$ cat src/rtl/systemizer_seq_if.sv
// Host, systemizer and matrix-RAM signals of the systemizer sequencer.
// slave is the sequencer's view; master is the surrounding host/systemizer/RAM side.
interface systemizer_seq_if #(
    parameter int AW = 6,
    parameter int DW = 4
);
    logic          host_wr_en;
    logic [DW-1:0] host_wr_data;
    logic          host_rd_en;
    logic [DW-1:0] host_rd_data;
    logic          host_rd_valid;
    logic          cmd_run;
    logic          cmd_clear;
    logic [1:0]    op_left;
    logic [1:0]    op_right;
    logic          busy;
    logic          loaded;
    logic          status_success;
    logic          status_fail;
    logic          status_timeout;
    logic          err_access;
    logic          done_pulse;
    logic          sys_start;
    logic [1:0]    sys_gen_left_op;
    logic [1:0]    sys_gen_right_op;
    logic          sys_done;
    logic          sys_success;
    logic          sys_fail;
    logic          sys_rd_en;
    logic [AW-1:0] sys_rd_addr;
    logic [DW-1:0] sys_rd_data;
    logic          sys_wr_en;
    logic [AW-1:0] sys_wr_addr;
    logic [DW-1:0] sys_wr_data;
    logic          mem_rd_en;
    logic [AW-1:0] mem_rd_addr;
    logic [DW-1:0] mem_rd_data;
    logic          mem_wr_en;
    logic [AW-1:0] mem_wr_addr;
    logic [DW-1:0] mem_wr_data;

    modport slave (
        input  host_wr_en, host_wr_data, host_rd_en, cmd_run, cmd_clear, op_left, op_right,
        output host_rd_data, host_rd_valid, busy, loaded,
        output status_success, status_fail, status_timeout, err_access, done_pulse,
        output sys_start, sys_gen_left_op, sys_gen_right_op,
        input  sys_done, sys_success, sys_fail,
        input  sys_rd_en, sys_rd_addr, sys_wr_en, sys_wr_addr, sys_wr_data,
        output sys_rd_data,
        output mem_rd_en, mem_rd_addr, mem_wr_en, mem_wr_addr, mem_wr_data,
        input  mem_rd_data
    );

    modport master (
        output host_wr_en, host_wr_data, host_rd_en, cmd_run, cmd_clear, op_left, op_right,
        input  host_rd_data, host_rd_valid, busy, loaded,
        input  status_success, status_fail, status_timeout, err_access, done_pulse,
        input  sys_start, sys_gen_left_op, sys_gen_right_op,
        output sys_done, sys_success, sys_fail,
        output sys_rd_en, sys_rd_addr, sys_wr_en, sys_wr_addr, sys_wr_data,
        input  sys_rd_data,
        input  mem_rd_en, mem_rd_addr, mem_wr_en, mem_wr_addr, mem_wr_data,
        output mem_rd_data
    );
endinterface

$ cat src/rtl/systemizer_seq.sv
// Sequencer and matrix-RAM port arbiter for the systemizer core.
// Optional watchdog on the RUN phase is enabled with the SYS_WATCHDOG_EN macro.
module systemizer_seq #(
    parameter int DEPTH       = 40,
    parameter int AW          = 6,
    parameter int DW          = 4,
    parameter int TIMEOUT_CYC = 4096
) (
    input logic             clk,
    input logic             rst,
    systemizer_seq_if.slave bus
);
    typedef enum logic [2:0] {
        S_IDLE,
        S_LOAD,
        S_READY,
        S_RUN,
        S_READOUT,
        S_FAIL
    } state_t;

    localparam logic [AW-1:0] LAST = AW'(DEPTH - 1);

    state_t        state, state_n;
    logic [AW-1:0] ptr, ptr_n;
    logic [1:0]    left_q, right_q;
    logic          st_success, st_fail, err_q, done_q, start_q, valid_q;
    logic          host_wr_ok, host_rd_ok, launch, run_ok, run_fail, err_set, clear;
    logic          wd_expired;

    always_ff @(posedge clk or posedge rst) begin
        if (rst) begin
            state      <= S_IDLE;
            ptr        <= '0;
            left_q     <= '0;
            right_q    <= '0;
            st_success <= 1'b0;
            st_fail    <= 1'b0;
            err_q      <= 1'b0;
            done_q     <= 1'b0;
            start_q    <= 1'b0;
            valid_q    <= 1'b0;
        end else begin
            state   <= state_n;
            ptr     <= ptr_n;
            start_q <= launch;
            valid_q <= host_rd_ok;
            done_q  <= host_rd_ok && (ptr == LAST);
            if (launch) begin
                left_q     <= bus.op_left;
                right_q    <= bus.op_right;
                st_success <= 1'b0;
                st_fail    <= 1'b0;
            end
            if (run_ok)
                st_success <= 1'b1;
            if (run_fail)
                st_fail <= 1'b1;
            if (clear)
                err_q <= 1'b0;
            else if (err_set)
                err_q <= 1'b1;
        end
    end

    // cmd_clear outranks any host access in the same cycle outside RUN.
    always_comb begin
        state_n    = state;
        ptr_n      = ptr;
        host_wr_ok = 1'b0;
        host_rd_ok = 1'b0;
        launch     = 1'b0;
        run_ok     = 1'b0;
        run_fail   = 1'b0;
        err_set    = 1'b0;
        clear      = 1'b0;
        case (state)
            S_IDLE, S_LOAD: begin
                if (bus.cmd_clear) begin
                    clear   = 1'b1;
                    state_n = S_IDLE;
                    ptr_n   = '0;
                end else begin
                    if (bus.host_wr_en) begin
                        host_wr_ok = 1'b1;
                        if (ptr == LAST) begin
                            state_n = S_READY;
                            ptr_n   = '0;
                        end else begin
                            state_n = S_LOAD;
                            ptr_n   = ptr + AW'(1);
                        end
                    end
                    if (bus.host_rd_en || bus.cmd_run)
                        err_set = 1'b1;
                end
            end
            S_READY: begin
                if (bus.cmd_clear) begin
                    clear   = 1'b1;
                    state_n = S_IDLE;
                    ptr_n   = '0;
                end else begin
                    if (bus.cmd_run) begin
                        launch  = 1'b1;
                        state_n = S_RUN;
                    end
                    if (bus.host_wr_en || bus.host_rd_en)
                        err_set = 1'b1;
                end
            end
            S_RUN: begin
                if (bus.host_wr_en || bus.host_rd_en)
                    err_set = 1'b1;
                if (bus.sys_done) begin
                    if (bus.sys_success && !bus.sys_fail) begin
                        run_ok  = 1'b1;
                        ptr_n   = '0;
                        state_n = S_READOUT;
                    end else begin
                        run_fail = 1'b1;
                        state_n  = S_FAIL;
                    end
                end else if (wd_expired) begin
                    run_fail = 1'b1;
                    state_n  = S_FAIL;
                end
            end
            S_READOUT: begin
                if (bus.cmd_clear) begin
                    clear   = 1'b1;
                    state_n = S_IDLE;
                    ptr_n   = '0;
                end else begin
                    if (bus.host_rd_en) begin
                        host_rd_ok = 1'b1;
                        if (ptr == LAST) begin
                            state_n = S_IDLE;
                            ptr_n   = '0;
                        end else begin
                            ptr_n = ptr + AW'(1);
                        end
                    end
                    if (bus.host_wr_en || bus.cmd_run)
                        err_set = 1'b1;
                end
            end
            S_FAIL: begin
                if (bus.cmd_clear) begin
                    clear   = 1'b1;
                    state_n = S_IDLE;
                    ptr_n   = '0;
                end else if (bus.host_wr_en || bus.host_rd_en || bus.cmd_run) begin
                    err_set = 1'b1;
                end
            end
            default: begin
                state_n = S_IDLE;
                ptr_n   = '0;
            end
        endcase
    end

    // The systemizer owns both RAM ports for the whole run; otherwise only legal host accesses reach them.
    always_comb begin
        bus.mem_wr_en   = 1'b0;
        bus.mem_wr_addr = '0;
        bus.mem_wr_data = '0;
        bus.mem_rd_en   = 1'b0;
        bus.mem_rd_addr = '0;
        bus.sys_rd_data = '0;
        if (state == S_RUN) begin
            bus.mem_wr_en   = bus.sys_wr_en;
            bus.mem_wr_addr = bus.sys_wr_addr;
            bus.mem_wr_data = bus.sys_wr_data;
            bus.mem_rd_en   = bus.sys_rd_en;
            bus.mem_rd_addr = bus.sys_rd_addr;
            bus.sys_rd_data = bus.mem_rd_data;
        end else begin
            if (host_wr_ok) begin
                bus.mem_wr_en   = 1'b1;
                bus.mem_wr_addr = ptr;
                bus.mem_wr_data = bus.host_wr_data;
            end
            if (host_rd_ok) begin
                bus.mem_rd_en   = 1'b1;
                bus.mem_rd_addr = ptr;
            end
        end
    end

`ifdef SYS_WATCHDOG_EN
    logic [12:0] wd_cnt;
    logic        st_timeout;

    always_ff @(posedge clk or posedge rst) begin
        if (rst) begin
            wd_cnt     <= '0;
            st_timeout <= 1'b0;
        end else begin
            if (launch) begin
                wd_cnt     <= '0;
                st_timeout <= 1'b0;
            end else if (state == S_RUN) begin
                wd_cnt <= wd_cnt + 13'd1;
            end
            if (wd_expired && !bus.sys_done)
                st_timeout <= 1'b1;
        end
    end

    assign wd_expired         = (state == S_RUN) && (wd_cnt == 13'(TIMEOUT_CYC - 1));
    assign bus.status_timeout = st_timeout;
`else
    assign wd_expired         = 1'b0;
    assign bus.status_timeout = 1'b0;
`endif

    assign bus.host_rd_data     = valid_q ? bus.mem_rd_data : '0;
    assign bus.host_rd_valid    = valid_q;
    assign bus.done_pulse       = done_q;
    assign bus.sys_start        = start_q;
    assign bus.sys_gen_left_op  = left_q;
    assign bus.sys_gen_right_op = right_q;
    assign bus.busy             = (state == S_RUN);
    assign bus.loaded           = (state == S_READY);
    assign bus.status_success   = st_success;
    assign bus.status_fail      = st_fail;
    assign bus.err_access       = err_q;
endmodule

$ cat src/flat_wrapper.sv
// flat-port wrapper written by rule: the top's interface ports become plain ports
module systemizer_seq_flat 
#(
    parameter int DEPTH       = 40,
    parameter int AW          = 6,
    parameter int DW          = 4,
    parameter int TIMEOUT_CYC = 4096
)
  (clk, rst, bus_host_wr_en, bus_host_wr_data, bus_host_rd_en, bus_cmd_run, bus_cmd_clear, bus_op_left, bus_op_right, bus_host_rd_data, bus_host_rd_valid, bus_busy, bus_loaded, bus_status_success, bus_status_fail, bus_status_timeout, bus_err_access, bus_done_pulse, bus_sys_start, bus_sys_gen_left_op, bus_sys_gen_right_op, bus_sys_done, bus_sys_success, bus_sys_fail, bus_sys_rd_en, bus_sys_rd_addr, bus_sys_wr_en, bus_sys_wr_addr, bus_sys_wr_data, bus_sys_rd_data, bus_mem_rd_en, bus_mem_rd_addr, bus_mem_wr_en, bus_mem_wr_addr, bus_mem_wr_data, bus_mem_rd_data);
  systemizer_seq_if #(.AW(AW), .DW(DW)) bus_i ();
  input logic clk;
  input logic rst;
  input wire logic [$bits(bus_i.host_wr_en)-1:0] bus_host_wr_en;
  input wire logic [$bits(bus_i.host_wr_data)-1:0] bus_host_wr_data;
  input wire logic [$bits(bus_i.host_rd_en)-1:0] bus_host_rd_en;
  input wire logic [$bits(bus_i.cmd_run)-1:0] bus_cmd_run;
  input wire logic [$bits(bus_i.cmd_clear)-1:0] bus_cmd_clear;
  input wire logic [$bits(bus_i.op_left)-1:0] bus_op_left;
  input wire logic [$bits(bus_i.op_right)-1:0] bus_op_right;
  output wire logic [$bits(bus_i.host_rd_data)-1:0] bus_host_rd_data;
  output wire logic [$bits(bus_i.host_rd_valid)-1:0] bus_host_rd_valid;
  output wire logic [$bits(bus_i.busy)-1:0] bus_busy;
  output wire logic [$bits(bus_i.loaded)-1:0] bus_loaded;
  output wire logic [$bits(bus_i.status_success)-1:0] bus_status_success;
  output wire logic [$bits(bus_i.status_fail)-1:0] bus_status_fail;
  output wire logic [$bits(bus_i.status_timeout)-1:0] bus_status_timeout;
  output wire logic [$bits(bus_i.err_access)-1:0] bus_err_access;
  output wire logic [$bits(bus_i.done_pulse)-1:0] bus_done_pulse;
  output wire logic [$bits(bus_i.sys_start)-1:0] bus_sys_start;
  output wire logic [$bits(bus_i.sys_gen_left_op)-1:0] bus_sys_gen_left_op;
  output wire logic [$bits(bus_i.sys_gen_right_op)-1:0] bus_sys_gen_right_op;
  input wire logic [$bits(bus_i.sys_done)-1:0] bus_sys_done;
  input wire logic [$bits(bus_i.sys_success)-1:0] bus_sys_success;
  input wire logic [$bits(bus_i.sys_fail)-1:0] bus_sys_fail;
  input wire logic [$bits(bus_i.sys_rd_en)-1:0] bus_sys_rd_en;
  input wire logic [$bits(bus_i.sys_rd_addr)-1:0] bus_sys_rd_addr;
  input wire logic [$bits(bus_i.sys_wr_en)-1:0] bus_sys_wr_en;
  input wire logic [$bits(bus_i.sys_wr_addr)-1:0] bus_sys_wr_addr;
  input wire logic [$bits(bus_i.sys_wr_data)-1:0] bus_sys_wr_data;
  output wire logic [$bits(bus_i.sys_rd_data)-1:0] bus_sys_rd_data;
  output wire logic [$bits(bus_i.mem_rd_en)-1:0] bus_mem_rd_en;
  output wire logic [$bits(bus_i.mem_rd_addr)-1:0] bus_mem_rd_addr;
  output wire logic [$bits(bus_i.mem_wr_en)-1:0] bus_mem_wr_en;
  output wire logic [$bits(bus_i.mem_wr_addr)-1:0] bus_mem_wr_addr;
  output wire logic [$bits(bus_i.mem_wr_data)-1:0] bus_mem_wr_data;
  input wire logic [$bits(bus_i.mem_rd_data)-1:0] bus_mem_rd_data;
  assign bus_i.host_wr_en = bus_host_wr_en;
  assign bus_i.host_wr_data = bus_host_wr_data;
  assign bus_i.host_rd_en = bus_host_rd_en;
  assign bus_i.cmd_run = bus_cmd_run;
  assign bus_i.cmd_clear = bus_cmd_clear;
  assign bus_i.op_left = bus_op_left;
  assign bus_i.op_right = bus_op_right;
  assign bus_host_rd_data = bus_i.host_rd_data;
  assign bus_host_rd_valid = bus_i.host_rd_valid;
  assign bus_busy = bus_i.busy;
  assign bus_loaded = bus_i.loaded;
  assign bus_status_success = bus_i.status_success;
  assign bus_status_fail = bus_i.status_fail;
  assign bus_status_timeout = bus_i.status_timeout;
  assign bus_err_access = bus_i.err_access;
  assign bus_done_pulse = bus_i.done_pulse;
  assign bus_sys_start = bus_i.sys_start;
  assign bus_sys_gen_left_op = bus_i.sys_gen_left_op;
  assign bus_sys_gen_right_op = bus_i.sys_gen_right_op;
  assign bus_i.sys_done = bus_sys_done;
  assign bus_i.sys_success = bus_sys_success;
  assign bus_i.sys_fail = bus_sys_fail;
  assign bus_i.sys_rd_en = bus_sys_rd_en;
  assign bus_i.sys_rd_addr = bus_sys_rd_addr;
  assign bus_i.sys_wr_en = bus_sys_wr_en;
  assign bus_i.sys_wr_addr = bus_sys_wr_addr;
  assign bus_i.sys_wr_data = bus_sys_wr_data;
  assign bus_sys_rd_data = bus_i.sys_rd_data;
  assign bus_mem_rd_en = bus_i.mem_rd_en;
  assign bus_mem_rd_addr = bus_i.mem_rd_addr;
  assign bus_mem_wr_en = bus_i.mem_wr_en;
  assign bus_mem_wr_addr = bus_i.mem_wr_addr;
  assign bus_mem_wr_data = bus_i.mem_wr_data;
  assign bus_i.mem_rd_data = bus_mem_rd_data;
  systemizer_seq #(.DEPTH(DEPTH), .AW(AW), .DW(DW), .TIMEOUT_CYC(TIMEOUT_CYC)) u_core (.clk(clk), .rst(rst), .bus(bus_i));
endmodule
$ cat config.mk
export PLATFORM = asap7
export DESIGN_NAME = systemizer_seq_flat
export DESIGN_NICKNAME = d
export VERILOG_FILES = /design/src/rtl/systemizer_seq_if.sv /design/src/rtl/systemizer_seq.sv /design/src/flat_wrapper.sv
export SDC_FILE = /design/constraint.sdc
export NUM_CORES = 1
export LEC_CHECK = 0
export BUFFER_PORTS_ARGS = -buffer_cell BUFx4_ASAP7_75t_R
export CAP_MARGIN = 40
export CORE_MARGIN = 1
export CORE_UTILIZATION = 33
export CORNER = TC
export DETAILED_ROUTE_END_ITERATION = 8
export SKIP_CTS_REPAIR_TIMING = 1
export SYNTH_ARGS = -nofsm -noshare
export SYNTH_HDL_FRONTEND = slang
export SYNTH_SLANG_ARGS = --single-unit
$ cat constraint.sdc
# times in ps, capacitances in fF
create_clock -name clk -period 345 [get_ports clk]
set_clock_uncertainty 20 [all_clocks]
set_input_delay 17.25 -clock clk [delete_from_list [all_inputs] [get_ports clk]]
set_output_delay 17.25 -clock clk [all_outputs]
set_load 5 [all_outputs]
# After elaboration in Yosys (flattened, before gate mapping)
# Index checks and enable logic that the tools add are counted.
# Widths: inputs -> output; s select.
[op_classes]
muxes = 64
reduce_logical = 16
n_eq_ne = 14
n_addsub = 1
[op_table]
columns = ["operator", "n"]
rows = [
  ["$mux 6", 12],
  ["$mux 1", 35],
  ["$mux 3", 9],
  ["$pmux 6 s4", 1],
  ["$mux 4", 4],
  ["$pmux 3 s5", 1],
  ["$ne 3x3->1 const B", 3],
  ["$add 6x1->6 const B", 1],
  ["$eq 3x2->1 const B", 2],
  ["$eq 3x3->1 const B", 2],
  ["$eq 6x6->1 const B", 1],
  ["$ne 2x1->1 const B", 3],
  ["$reduce_and 6->1", 1],
  ["$reduce_bool 2->1", 3],
  ["$pmux 1 s5", 1],
  ["$reduce_and 5->1", 1],
  ["$reduce_or 5->1", 1],
  ["$logic_or 1x1->1", 4],
  ["$reduce_or 2->1", 2],
  ["$eq 3x1->1 const B", 1],
  ["$logic_not 3->1", 1],
  ["$ne 3x2->1 const B", 1],
  ["$logic_and 1x1->1", 2],
  ["$mux 2", 1],
  ["other kinds (2)", 2],
]
[word_totals]
inputBits = 39
elab_cells = 105
output_inout_bits = 39
register_bits = 19

# Logic depth before layout (Yosys ltp)
# Gate-level depths: netlist of run 1.
[logic_depth]
ltp_word = 7
depth_mapped = 7
depth_no_buf = 5

# Worst setup path after synthesis of run 1
# Ideal clock, no wire load.
[synth_path]
path_kind = "flip-flop to flip-flop"
start = "register u_core.ptr[0] (netlist name)"
end = "register u_core.st_fail, in the netlist u_core.bus.status_fail"
required_ps = 303.5
synth_period_minus_slack_ps = 302.8
arrival_ps = 261.3
slack_ps = 42.2
path_stages_with_launch = 6
path_cell_list = "DFFASRHQNx1 OR3x2 OR4x2 AO221x1 NOR2x1 AO32x2"
[synth_rtl]
columns = ["element", "line_no", "text"]
rows = [
  ["end signal, assigned", "systemizer_seq.sv:38", "st_fail <= 1'b0;"],
  ["end signal, assigned", "systemizer_seq.sv:53", "st_fail <= 1'b0;"],
  ["end signal, assigned", "systemizer_seq.sv:58", "st_fail <= 1'b1;"],
  ["end, declared", "systemizer_seq.sv:27", "logic st_success, st_fail, err_q, done_q, start_q, valid_q;"],
]

# Final worst setup path of run 1
[layout_path]
start = "register u_core.state[0]"
end = "output bus_mem_rd_addr[4]"
[layout_via]
elab_chain_len = 4
elab_cells_between_ends = 5
classes_between = "eq/ne: 2; mux: 3"
[layout_lines]
columns = ["element", "line_no", "text"]
rows = [
  ["start, declared", "systemizer_seq.sv:24", "state_t state, state_n;"],
  ["start signal, assigned", "systemizer_seq.sv:44", "state <= state_n;"],
  ["$eq 3x3->1", "systemizer_seq.sv:77", "case (state)"],
  ["$mux 1", "systemizer_seq.sv:77", ""],
  ["$mux 6", "systemizer_seq.sv:185", "if (host_rd_ok) begin"],
  ["$mux 6 (*)", "systemizer_seq.sv:172", "if (state == S_RUN) begin"],
  ["end, declared", "flat_wrapper.sv:42", "output wire logic [$bits(bus_i.mem_rd_addr)-1:0] bus_mem_rd_addr;"],
]
# Mark *: on every way between the ends. The rest lies on a longest branch, timed or not.

==> results of run 1 <==
-- synth_stat cells --
library cell / count
OA21x2: 6
AND5x1: 1
AO221x1: 2
AO22x1: 4
TIELOx1: 1
OA211x2: 2
AND3x1: 3
OR3x1: 4
NOR2x1: 7
AND2x2: 14
OAI21x1: 2
AO32x2: 2
OA22x2: 1
BUFx2: 10
TIEHIx1: 1
OA31x2: 1
DFFASRHQNx1: 19
AO21x1: 15
OR4x1: 1
NAND2x1: 6
AND4x1: 2
BUFx3: 1
OR3x2: 1
AO32x1: 19
AOI211x1: 1
AND4x2: 1
OR4x2: 1
INVx1: 27
OR2x2: 2
AOI21x1: 3
-- stage by stage --
step	hold slack [ps]	cells	TNS (ps)
2_1_floorplan	-6.355	178	0
3_3_place_gp	20.59	304	0
3_5_place_dp	20.49	304	0
4_1_cts	-40.07	308	-286.4
5_1_grt	3.291	336	0
6_report	3.322	336	0
-- report_power, final --
group,switching [uW],internal (uW),leakage (uW)
clock network,21.6,21.1,0.000512
logic,19.9,23.2,0.0276
registers,1.52,39.9,0.00277
total,43.0,84.2,0.0309
-- final cells by class --
type,count,share of cell area
multi-input combinational,101,0.3270
timing repair buffer,109,0.3206
sequential,19,0.2243
tap,56,0.05086
inverter,27,0.03678
tie,20,0.02725
clock buffer,4,0.01317
-- per-layer routing --
| layer | vias up | global-route usage | share of wire |
|---|---|---|---|
| M1 | 793 | - | - |
| M2 | 1059 | 0.1585 | 0.40 |
| M3 | 137 | 0.1285 | 0.44 |
| M4 | 40 | 0.02826 | 0.10 |
| M5 | 0 | 0.02946 | 0.055 |
| M6 | 0 | 0 | 0 |
| M7 | - | 0 | 0 |
-- cells by family (layout without fill, tap and decap cells) --
| group | Yosys count | in the layout | synth area share |
|---|---|---|---|
| other cells | 2 | 20 | 0.004425 |
| simple gates | 43 | 43 | 0.1976 |
| compound gates | 58 | 58 | 0.3326 |
| flops | 19 | 19 | 0.3643 |
| buf+inv | 38 | 140 | 0.1010 |
-- worst min-delay path: stages --
cell and delay [ps]:
BUFx2 15, BUFx4 30, AND2x2 26
-- flip-flops by register name (all words and copies together) (netlist names) --
register and flops:
u_core.bus.sys_start 1, u_core.bus.status_success 1, u_core.bus.sys_gen_left_op 2, u_core.bus.done_pulse 1, u_core.ptr 6, u_core.state 3, u_core.bus.sys_gen_right_op 2, u_core.bus.err_access 1
u_core.bus.status_fail 1, u_core.bus.host_rd_valid 1
-- worst paths after layout --
kind | to | slack, ps | cells after the start
worst max-delay path | bus_mem_rd_addr[4] | 11 | 5
worst min-delay path | u_core.bus.host_rd_valid$_DFF_PP0_ | 3 | 3
worst max register to register | u_core.bus.status_fail$_DFFE_PP0P_ | 17 | 6
worst min register to register | u_core.ptr[1]$_DFFE_PP0P_ | 41 | 1
max in group asynchronous | u_core.state[0]$_DFFE_PP0P_ | 266 | 3
min in group asynchronous | u_core.bus.status_success$_DFFE_PP0P_ | 9 | 3
==> results.md, run 1 <==
- Master of the slowest instance on the critical path: DFFASRHQNx1
- DR WL M3: 248 um
- Area of the mapped netlist: 19.77 sq um
- Insertion delay of the later-clocked pin in the worst-skew pair: 47 ps
- Worst-margin pin slew: 165.4 ps
- Leading cell type in the layout, fill and taps excluded: BUFx4
- Site row count: 28
- Final hold violation count: 0
- Detail Route Antenna Nets: 0
- Number of detailed-route iterations in the first pass: 2
- Status: finished clean
- Top Ports: 78
- Clock sinks: 19
- Period utilization: 0.9684
- Total congestion overflow after global routing: 0
- DR vias/cell: 6.039
- HP Class: input port to register
- Placed instance area: 29.57 sq um
- Pin count of the biggest net entering global routing: 20
- Commonest non-fill, non-tap cells in the layout: 76 x BUFx4, 27 x INVx1, 27 x BUFx2
- Inserted Diodes: 0
- Worst Setup Slack post-DPL: 30.75 ps
- Total vias in the final route: 2029
- Number of storage elements in the synthesis netlist: 19
- Placeable core region: 57.97 sq um
- Flip-flop and latch area: 7.203 sq um
- Post-synth cell types: 30
- CP Capture Type: primary output
- Mean Syn Cell Area: 0.1236 sq um
- Number of buffer and inverter instances along the worst setup path: 3
- Height of the die: 9.740 um
- Wire length on M2: 225 um
- Time the worst path needs with I/O delays and setup: 334.1 ps
- Max-slew violations: 0
- Number of setup violations in the final report: 0
- Leading area contributor after synthesis: DFFASRHQNx1
- Post-layout instance area: 32.11 sq um
- Critical path required time: 308 ps
- DR WL/cell: 1.679 um
- Number of global-route vias before repair: 1817
- Initial DRC count: 66
- Crit Reg-Reg Startpoint: u_core.ptr[1]$_DFFE_PP0P_
- CP top delay family: flip-flops
- Critical Path Start: u_core.state[0]$_DFFE_PP0P_
- Hold Startpoint: bus_host_rd_en
- Fill cell count: 351
- Level count of the clock H-tree: 1
- First-pass GRT wire length: 868 um
- Floorplan die area: 94.87 sq um
- Quantity of I/O buffers inserted on ports: 76
- Leading cell types by total area after synthesis: DFFASRHQNx1 36%, AO32x1 11%, AO21x1 6.6%, AND2x2 6.2%, INVx1 6.0%
- Data arrival time of the critical path: 297 ps
- WL final: 564 um
- Final core occ: 0.5538
- Remaining DRCs: 0
- Overall die width: 9.740 um
- Number of max-capacitance violations reported: 0
- Tot GR Track Use: 0.07034
- Post-route total power: 127.3 uW
- Final setup slack of the worst path: 10.91 ps
- Amount of wire on M4 after detailed routing: 59 um
- Proportion of synthesized chip area in sequential cells: 0.3643
- Share of layout cells above drive strength 1: 0.5179
- Area used by multi-input combinational logic: 10.50 sq um
- Effective utilization at floorplan: 0.3410
- RSZ-0062 raised after global routing: false
- Number of CTS-inserted buffers: 3
- Half-perimeter wire length after detailed placement: 432.9 um
- Area overhead of the layout relative to synthesis: 62.39%
- Share of the synthesized area in the top cell type: 0.3643
- Maximum fanout count along the critical path: 16
- Routability-driven placement congestion ratio: 0.5208
- Max-slew headroom at the worst pin: 0.4832
- Highest achievable clock rate: 2993 MHz
- Setup Crit Path Kind: register to primary output
- Clock tree from TritonCTS: built
- Crit path launch type: register
- Yosys warning total: 1
- Worst-case clock buffer depth: 2
- Root buf cell: BUFx2
- Total Nets Final: 320
- Peak per-stage delay on the critical path: 83 ps
- Pwr per Cell Area: 3964 nW/um^2
- Max VDD drop: 1602 uV
- CTS clock-pin slew for the worst setup and hold paths: 37 ps
- Total leakage power: 0.03093 uW
- Ordered cell list for the critical path: BUFx3 > INVx1 > AND3x2 > AO32x1 > BUFx4
- Gate count after technology mapping: 160
Note: power is estimated with default switching activity, not from simulation.
==> inputs of run 2 (changes only) <==
--- a/config.mk
+++ b/config.mk
@@ -11,6 +11,7 @@
 export CORE_UTILIZATION = 33
 export CORNER = TC
 export DETAILED_ROUTE_END_ITERATION = 8
+export MAX_ROUTING_LAYER = M5
 export SKIP_CTS_REPAIR_TIMING = 1
 export SYNTH_ARGS = -nofsm -noshare
 export SYNTH_HDL_FRONTEND = slang
==> results.md, run 2 (synthesized netlist as in run 1, its figures left out) <==
- Status: finished clean
- Commonest non-fill, non-tap cells in the layout: 76 x BUFx4, 26 x INVx1, 25 x BUFx2
- Number of global-route vias before repair: 1882 (+3.6%)
- Time the worst path needs with I/O delays and setup: 332.7 ps (-1.437 ps)
- Root buf cell: BUFx2
- Insertion delay of the later-clocked pin in the worst-skew pair: 46 ps (about the same)
- Highest achievable clock rate: 3006 MHz (+0.43%)
- Data arrival time of the critical path: 295 ps (about the same)
- Leading cell type in the layout, fill and taps excluded: BUFx4
- Placeable core region: 57.97 sq um (unchanged)
- Worst Hold Margin: 1.596 ps (-1.726 ps)
- Crit Reg-Reg Startpoint: u_core.state[0]$_DFFE_PP0P_
- DR WL/cell: 1.702 um (+1.4%)
- Max VDD drop: 1108 uV (-31%)
- Effective utilization at floorplan: 0.3410 (unchanged)
- Pin count of the biggest net entering global routing: 20 (unchanged)
- Hold Startpoint: bus_sys_fail
- DR vias/cell: 6.087 (+0.81%)
- Largest reg by FF count: u_core.ptr
- CTS clock-pin slew for the worst setup and hold paths: 33 ps (-5 ps)
- Worst-case clock buffer depth: 2 (unchanged)
- Site row count: 28 (unchanged)
- Clock tree from TritonCTS: built
- Capture point of the worst reg-to-reg path: u_core.ptr[2]$_DFFE_PP0P_
- Number of setup violations in the final report: 0 (unchanged)
- Max-slew violations: 0 (unchanged)
- Routability-driven placement congestion ratio: 0.5629 (+8.1%)
- Initial DRC count: 62 (-6.1%)
- Final setup slack of the worst path: 12.34 ps (+1.437 ps)
- Worst Hold Endpoint: u_core.bus.status_fail$_DFFE_PP0P_
- Layout Cells excl Fill: 332 (-1.2%)
- Share of layout cells above drive strength 1: 0.5145 (-0.003364)
- HP Class: input port to register
- Largest registers in the final layout: u_core.ptr: 6 flops, u_core.state: 3 flops
- Height of the die: 9.740 um (unchanged)
- Number of CTS-inserted buffers: 3 (unchanged)
- Detail Route Antenna Nets: 0 (unchanged)
- Worst hold path stage count: 4 (+1)
- Placed instance area: 29.57 sq um (unchanged)
- Final sum of negative setup slack: 0 ps (unchanged)
- Half-perimeter wire length after detailed placement: 435.9 um (+0.69%)
- CP Capture Type: primary output
- Area used by multi-input combinational logic: 10.50 sq um (unchanged)
- Inst Count DP: 304 (unchanged)
- Total congestion overflow after global routing: 0 (unchanged)
- Clock sinks: 19 (unchanged)
- Max-slew headroom at the worst pin: 0.4839 (+0.0007020)
- Overall die width: 9.740 um (unchanged)
- Fill cell count: 341 (-2.8%)
- Top Ports: 78 (unchanged)
- Quantity of I/O buffers inserted on ports: 76 (unchanged)
- Flip-flop and latch area: 7.203 sq um (unchanged)
- Remaining DRCs: 0 (unchanged)
- Floorplan die area: 94.87 sq um (unchanged)
- Number of detailed-route iterations in the first pass: 3 (+1)
- WL final: 565 um (+0.18%)
- Area overhead of the layout relative to synthesis: 60.25%
- Final hold violation count: 0 (unchanged)
- Total Nets Final: 316 (-1.3%)
- Critical path required time: 308 ps (about the same)
- Total vias in the final route: 2021 (-0.39%)
- Post-layout instance area: 31.68 sq um (-1.3%)
- Worst-margin pin slew: 165.2 ps (-0.2247 ps)
- First-pass GRT wire length: 890 um (+2.5%)
- Reg-to-reg slack, setup: 29 ps (+13 ps)
- Total leakage power: 0.03024 uW (-2.2%)
- Maximum fanout count along the critical path: 16 (unchanged)
- Inserted Diodes: 0 (unchanged)
- Setup Crit Path Kind: register to primary output
- Tot GR Track Use: 0.09311 (+0.02277)
- Period utilization: 0.9642 (-0.004165)
- Number of max-capacitance violations reported: 0 (unchanged)
- Number of flip-flops under the largest register name: 6 (unchanged)
- Crit path launch type: register
- Worst Setup Slack post-DPL: 30.51 ps (-0.2377 ps)
- Pwr per Cell Area: 3670 nW/um^2 (-7.4%)
- Depth of the most critical reg-to-reg path: 6 (unchanged)
- Level count of the clock H-tree: 1 (unchanged)
## run 2: per-stage QoR
step,power (uW),util
6_report,116.3,0.5465
5_1_grt,120.4,0.5465
4_1_cts,112.1,0.5151
3_5_place_dp,81.11,0.5101
3_3_place_gp,81.02,0.5101
2_1_floorplan,64.14,-
## run 2: power by group
part           internal (uW)  total, uW  switching, uW
Clock                   11.9       31.9           20.1
Sequential              39.9       41.4           1.49
Combinational           22.9       42.9           20.0
## run 2: area by class of cell
class / instances / share of cell area
timing repair buffer: 105 / 0.3152
multi-input combinational: 101 / 0.3313
inverter: 27 / 0.03774
tap: 56 / 0.05154
sequential: 19 / 0.2273
clock buffer: 4 / 0.009204
tie: 20 / 0.02761
## run 2: metal layers
metal | routed length (um) | global-route usage | share of wire
M4 | 54 | 0.02741 | 0.096
M5 | 30 | 0.02858 | 0.053
M7 | 0 | - | 0
M3 | 256 | 0.1359 | 0.45
M6 | 0 | - | 0
M2 | 223 | 0.1581 | 0.39
## run 2: critical path, stage by stage, from the launching register on
cell and delay, ps:
DFFASRHQNx1 82, BUFx3 34, INVx1 13, AND3x2 50, AO32x1 37, BUFx4 30
## run 2: worst max path at each step
stage	start	to	slack, ps	depth (start not counted)
final	u_core.state[0]$_DFFE_PP0P_	bus_mem_rd_addr[2]	12	5
after global routing	u_core.state[0]$_DFFE_PP0P_	bus_mem_rd_addr[2]	-0.5	5
after CTS	u_core.state[0]$_DFFE_PP0P_	bus_mem_rd_addr[2]	-27	5
after detailed placement	u_core.state[0]$_DFFE_PP0P_	bus_mem_rd_addr[4]	31	5
after global placement	u_core.state[0]$_DFFE_PP0P_	bus_mem_rd_addr[5]	35	5
after floorplan	u_core.ptr[0]$_DFFE_PP0P_	u_core.bus.status_fail$_DFFE_PP0P_	42	5
==> inputs of run 3 (changes only) <==
==> constraint.sdc (replaced) <==
# times in ps, capacitances in fF
create_clock -name clk -period 425 [get_ports clk]
set_clock_uncertainty 20 [all_clocks]
set_input_delay 21.25 -clock clk [delete_from_list [all_inputs] [get_ports clk]]
set_output_delay 21.25 -clock clk [all_outputs]
set_load 5 [all_outputs]
==> results.md, run 3 (synthesized netlist as in run 1, its figures left out) <==
- Status: complete, but fails checks
- Violated checks: hold timing
- Initial DRC count: 63 (+1.6%)
- Quantity of I/O buffers inserted on ports: 76 (unchanged)
- Number of global-route vias before repair: 1762 (-6.4%)
- Detail Route Antenna Nets: 0 (unchanged)
- Time the worst path needs with I/O delays and setup: 370.1 ps
- Critical Path Start: u_core.state[0]$_DFFE_PP0P_
- Placeable core region: 57.97 sq um (unchanged)
- Crit Reg-Reg Startpoint: u_core.state[1]$_DFFE_PP0P_
- Final sum of negative setup slack: 0 ps (unchanged)
- Level count of the clock H-tree: 1 (unchanged)
- Total congestion overflow after global routing: 0 (unchanged)
- Setup Crit Path Kind: register to primary output
- Routability-driven placement congestion ratio: 0.5608 (-0.37%)
- Tot GR Track Use: 0.08720 (-0.005909)
- HP Class: input port to asynchronous set/reset pin
- Total leakage power: 0.02899 uW (-4.1%)
- Critical path required time: 384 ps (+76 ps)
- Clock tree from TritonCTS: built
- Number of flip-flops under the largest register name: 6 (unchanged)
- Max-slew violations: 0 (unchanged)
- Height of the die: 9.740 um (unchanged)
- Number of detailed-route iterations in the first pass: 2 (-1)
- Insertion delay of the later-clocked pin in the worst-skew pair: 46 ps (about the same)
- Fill cell count: 341 (unchanged)
- Global routing M2 resource utilization: 0.1603 (+0.002169)
- CTS clock-pin slew for the worst setup and hold paths: 33 ps (about the same)
- DR WL/cell: 1.683 um (-1.1%)
- Leading cell type in the layout, fill and taps excluded: BUFx4
- Number of setup violations in the final report: 0 (unchanged)
- Post-route total power: 91.72 uW (-21%)
- CP Capture Type: primary output
- Max VDD drop: 911.9 uV (-18%)
- Reg-to-reg slack, setup: 96 ps (+66 ps)
- Pwr per Cell Area: 2976 nW/um^2 (-19%)
- Crit path launch type: register
- DR vias/cell: 6.134 (+0.76%)
- Overall die width: 9.740 um (unchanged)
- Peak per-stage delay on the critical path: 106 ps (+23 ps)
- M4 Track Usage GR: 0.02362 (-0.003796)
- Highest achievable clock rate: 2702 MHz
- Data arrival time of the critical path: 329 ps (+33 ps)
- Number of max-capacitance violations reported: 0 (unchanged)
- Pin count of the biggest net entering global routing: 20 (unchanged)
- Commonest non-fill, non-tap cells in the layout: 76 x BUFx4, 27 x INVx1, 22 x BUFx2
- Effective utilization at floorplan: 0.3410 (unchanged)
- Clock sinks: 19 (unchanged)
- Capture point of the worst reg-to-reg path: u_core.ptr[2]$_DFFE_PP0P_
- Total Nets Final: 306 (-3.2%)
- M3 track demand over resource: 0.1178 (-0.01812)
- WL final: 542 um (-4.1%)
- Largest reg by FF count: u_core.ptr
- Depth of the most critical reg-to-reg path: 5 (-1)
- Final hold violation count: 11 (+11)
- Worst-margin pin slew: 166.4 ps (+1.216 ps)
- Area overhead of the layout relative to synthesis: 55.90%
- Site row count: 28 (unchanged)
- First-pass GRT wire length: 840 um (-5.6%)
- Worst Hold Margin: -2.345 ps (-3.941 ps)
- Total vias in the final route: 1975 (-2.3%)
- CP endpoint: bus_mem_rd_addr[4]
- Floorplan die area: 94.87 sq um (unchanged)
- RSZ-0062 raised after global routing: false
- Root buf cell: BUFx2
- Remaining DRCs: 0 (unchanged)
- Ordered cell list for the critical path: INVx1 > AND3x1 > AO32x1 > BUFx4
- Inserted Diodes: 0 (unchanged)
- Worst-case clock buffer depth: 2 (unchanged)
- Period utilization: 0.8709
- Half-perimeter wire length after detailed placement: 420.9 um (-3.4%)
- Top Ports: 78 (unchanged)
- Most used routing layer in global routing: M2
- Largest registers in the final layout: u_core.ptr: 6 flops, u_core.state: 3 flops
- Master of the slowest instance on the critical path: DFFASRHQNx1
- Number of CTS-inserted buffers: 3 (unchanged)
- Maximum fanout count along the critical path: 16 (unchanged)
- Max-slew headroom at the worst pin: 0.4801 (-0.003801)
- Share of layout cells above drive strength 1: 0.4887 (-0.02577)
==> run 3: worst min-delay path by stage <==
| stage | startpoint | end | slack (ps) |
|---|---|---|---|
| global route | rst | u_core.bus.host_rd_valid$_DFF_PP0_ | 0.03 |
| detailed placement | bus_cmd_clear | u_core.bus.err_access$_DFFE_PP0P_ | 25 |
| CTS | bus_cmd_clear | u_core.bus.err_access$_DFFE_PP0P_ | -32 |
| floorplan | bus_cmd_clear | u_core.bus.err_access$_DFFE_PP0P_ | -2 |
| global placement | bus_cmd_clear | u_core.bus.err_access$_DFFE_PP0P_ | 25 |
| finish | rst | u_core.bus.done_pulse$_DFF_PP0_ | -2 |
==> run 3: power breakdown <==
| part | switching [uW] | total, uW | internal [uW] |
|---|---|---|---|
| logic | 14.6 | 31.3 | 16.7 |
| registers | 2.13 | 34.5 | 32.4 |
| clock network | 16.2 | 25.9 | 9.63 |
| total | 32.9 | 91.7 | 58.8 |
==> run 3: worst max-delay path: cells and delay by family (launching register included) <==
| kind | cells | cell delay [ps] |
|---|---|---|
| DFF | 1 | 106 |
| buffers and inverters | 2 | 59 |
| and+or+nand+nor | 1 | 69 |
| AOI/OAI and AO/OA | 1 | 43 |
==> run 3: metrics by stage <==
step           hold slack (ps)    util  std cells  worst slack (ps)  area, sq um
6_report                -2.345  0.5317        322             54.88        30.82
3_3_place_gp             25.24  0.5040        300             107.3        29.22
2_1_floorplan           -2.355       -        178             122.2        20.56
4_1_cts                 -32.09  0.5091        304             53.74        29.51
3_5_place_dp             25.06  0.5040        300             102.6        29.22
5_1_grt                0.03313  0.5317        322             39.58        30.82
==> run 3: per-layer routing <==
layer	up-vias	wire, um
M1	765	-
M2	1038	226
M3	137	235
M4	35	51
M5	0	28
M6	0	0
M7	-	0
==> run 3: area by class of cell <==
| cell class | count | area (sq um) | area share |
|---|---|---|---|
| clock buffer | 4 | 0.2916 | 0.009461 |
| timing repair buffer | 95 | 9.156 | 0.2971 |
| tie | 20 | 0.8748 | 0.02838 |
| sequential | 19 | 7.203 | 0.2337 |
| tap | 56 | 1.633 | 0.05298 |
| inverter | 27 | 1.181 | 0.03832 |
| multi-input combinational | 101 | 10.48 | 0.3401 |
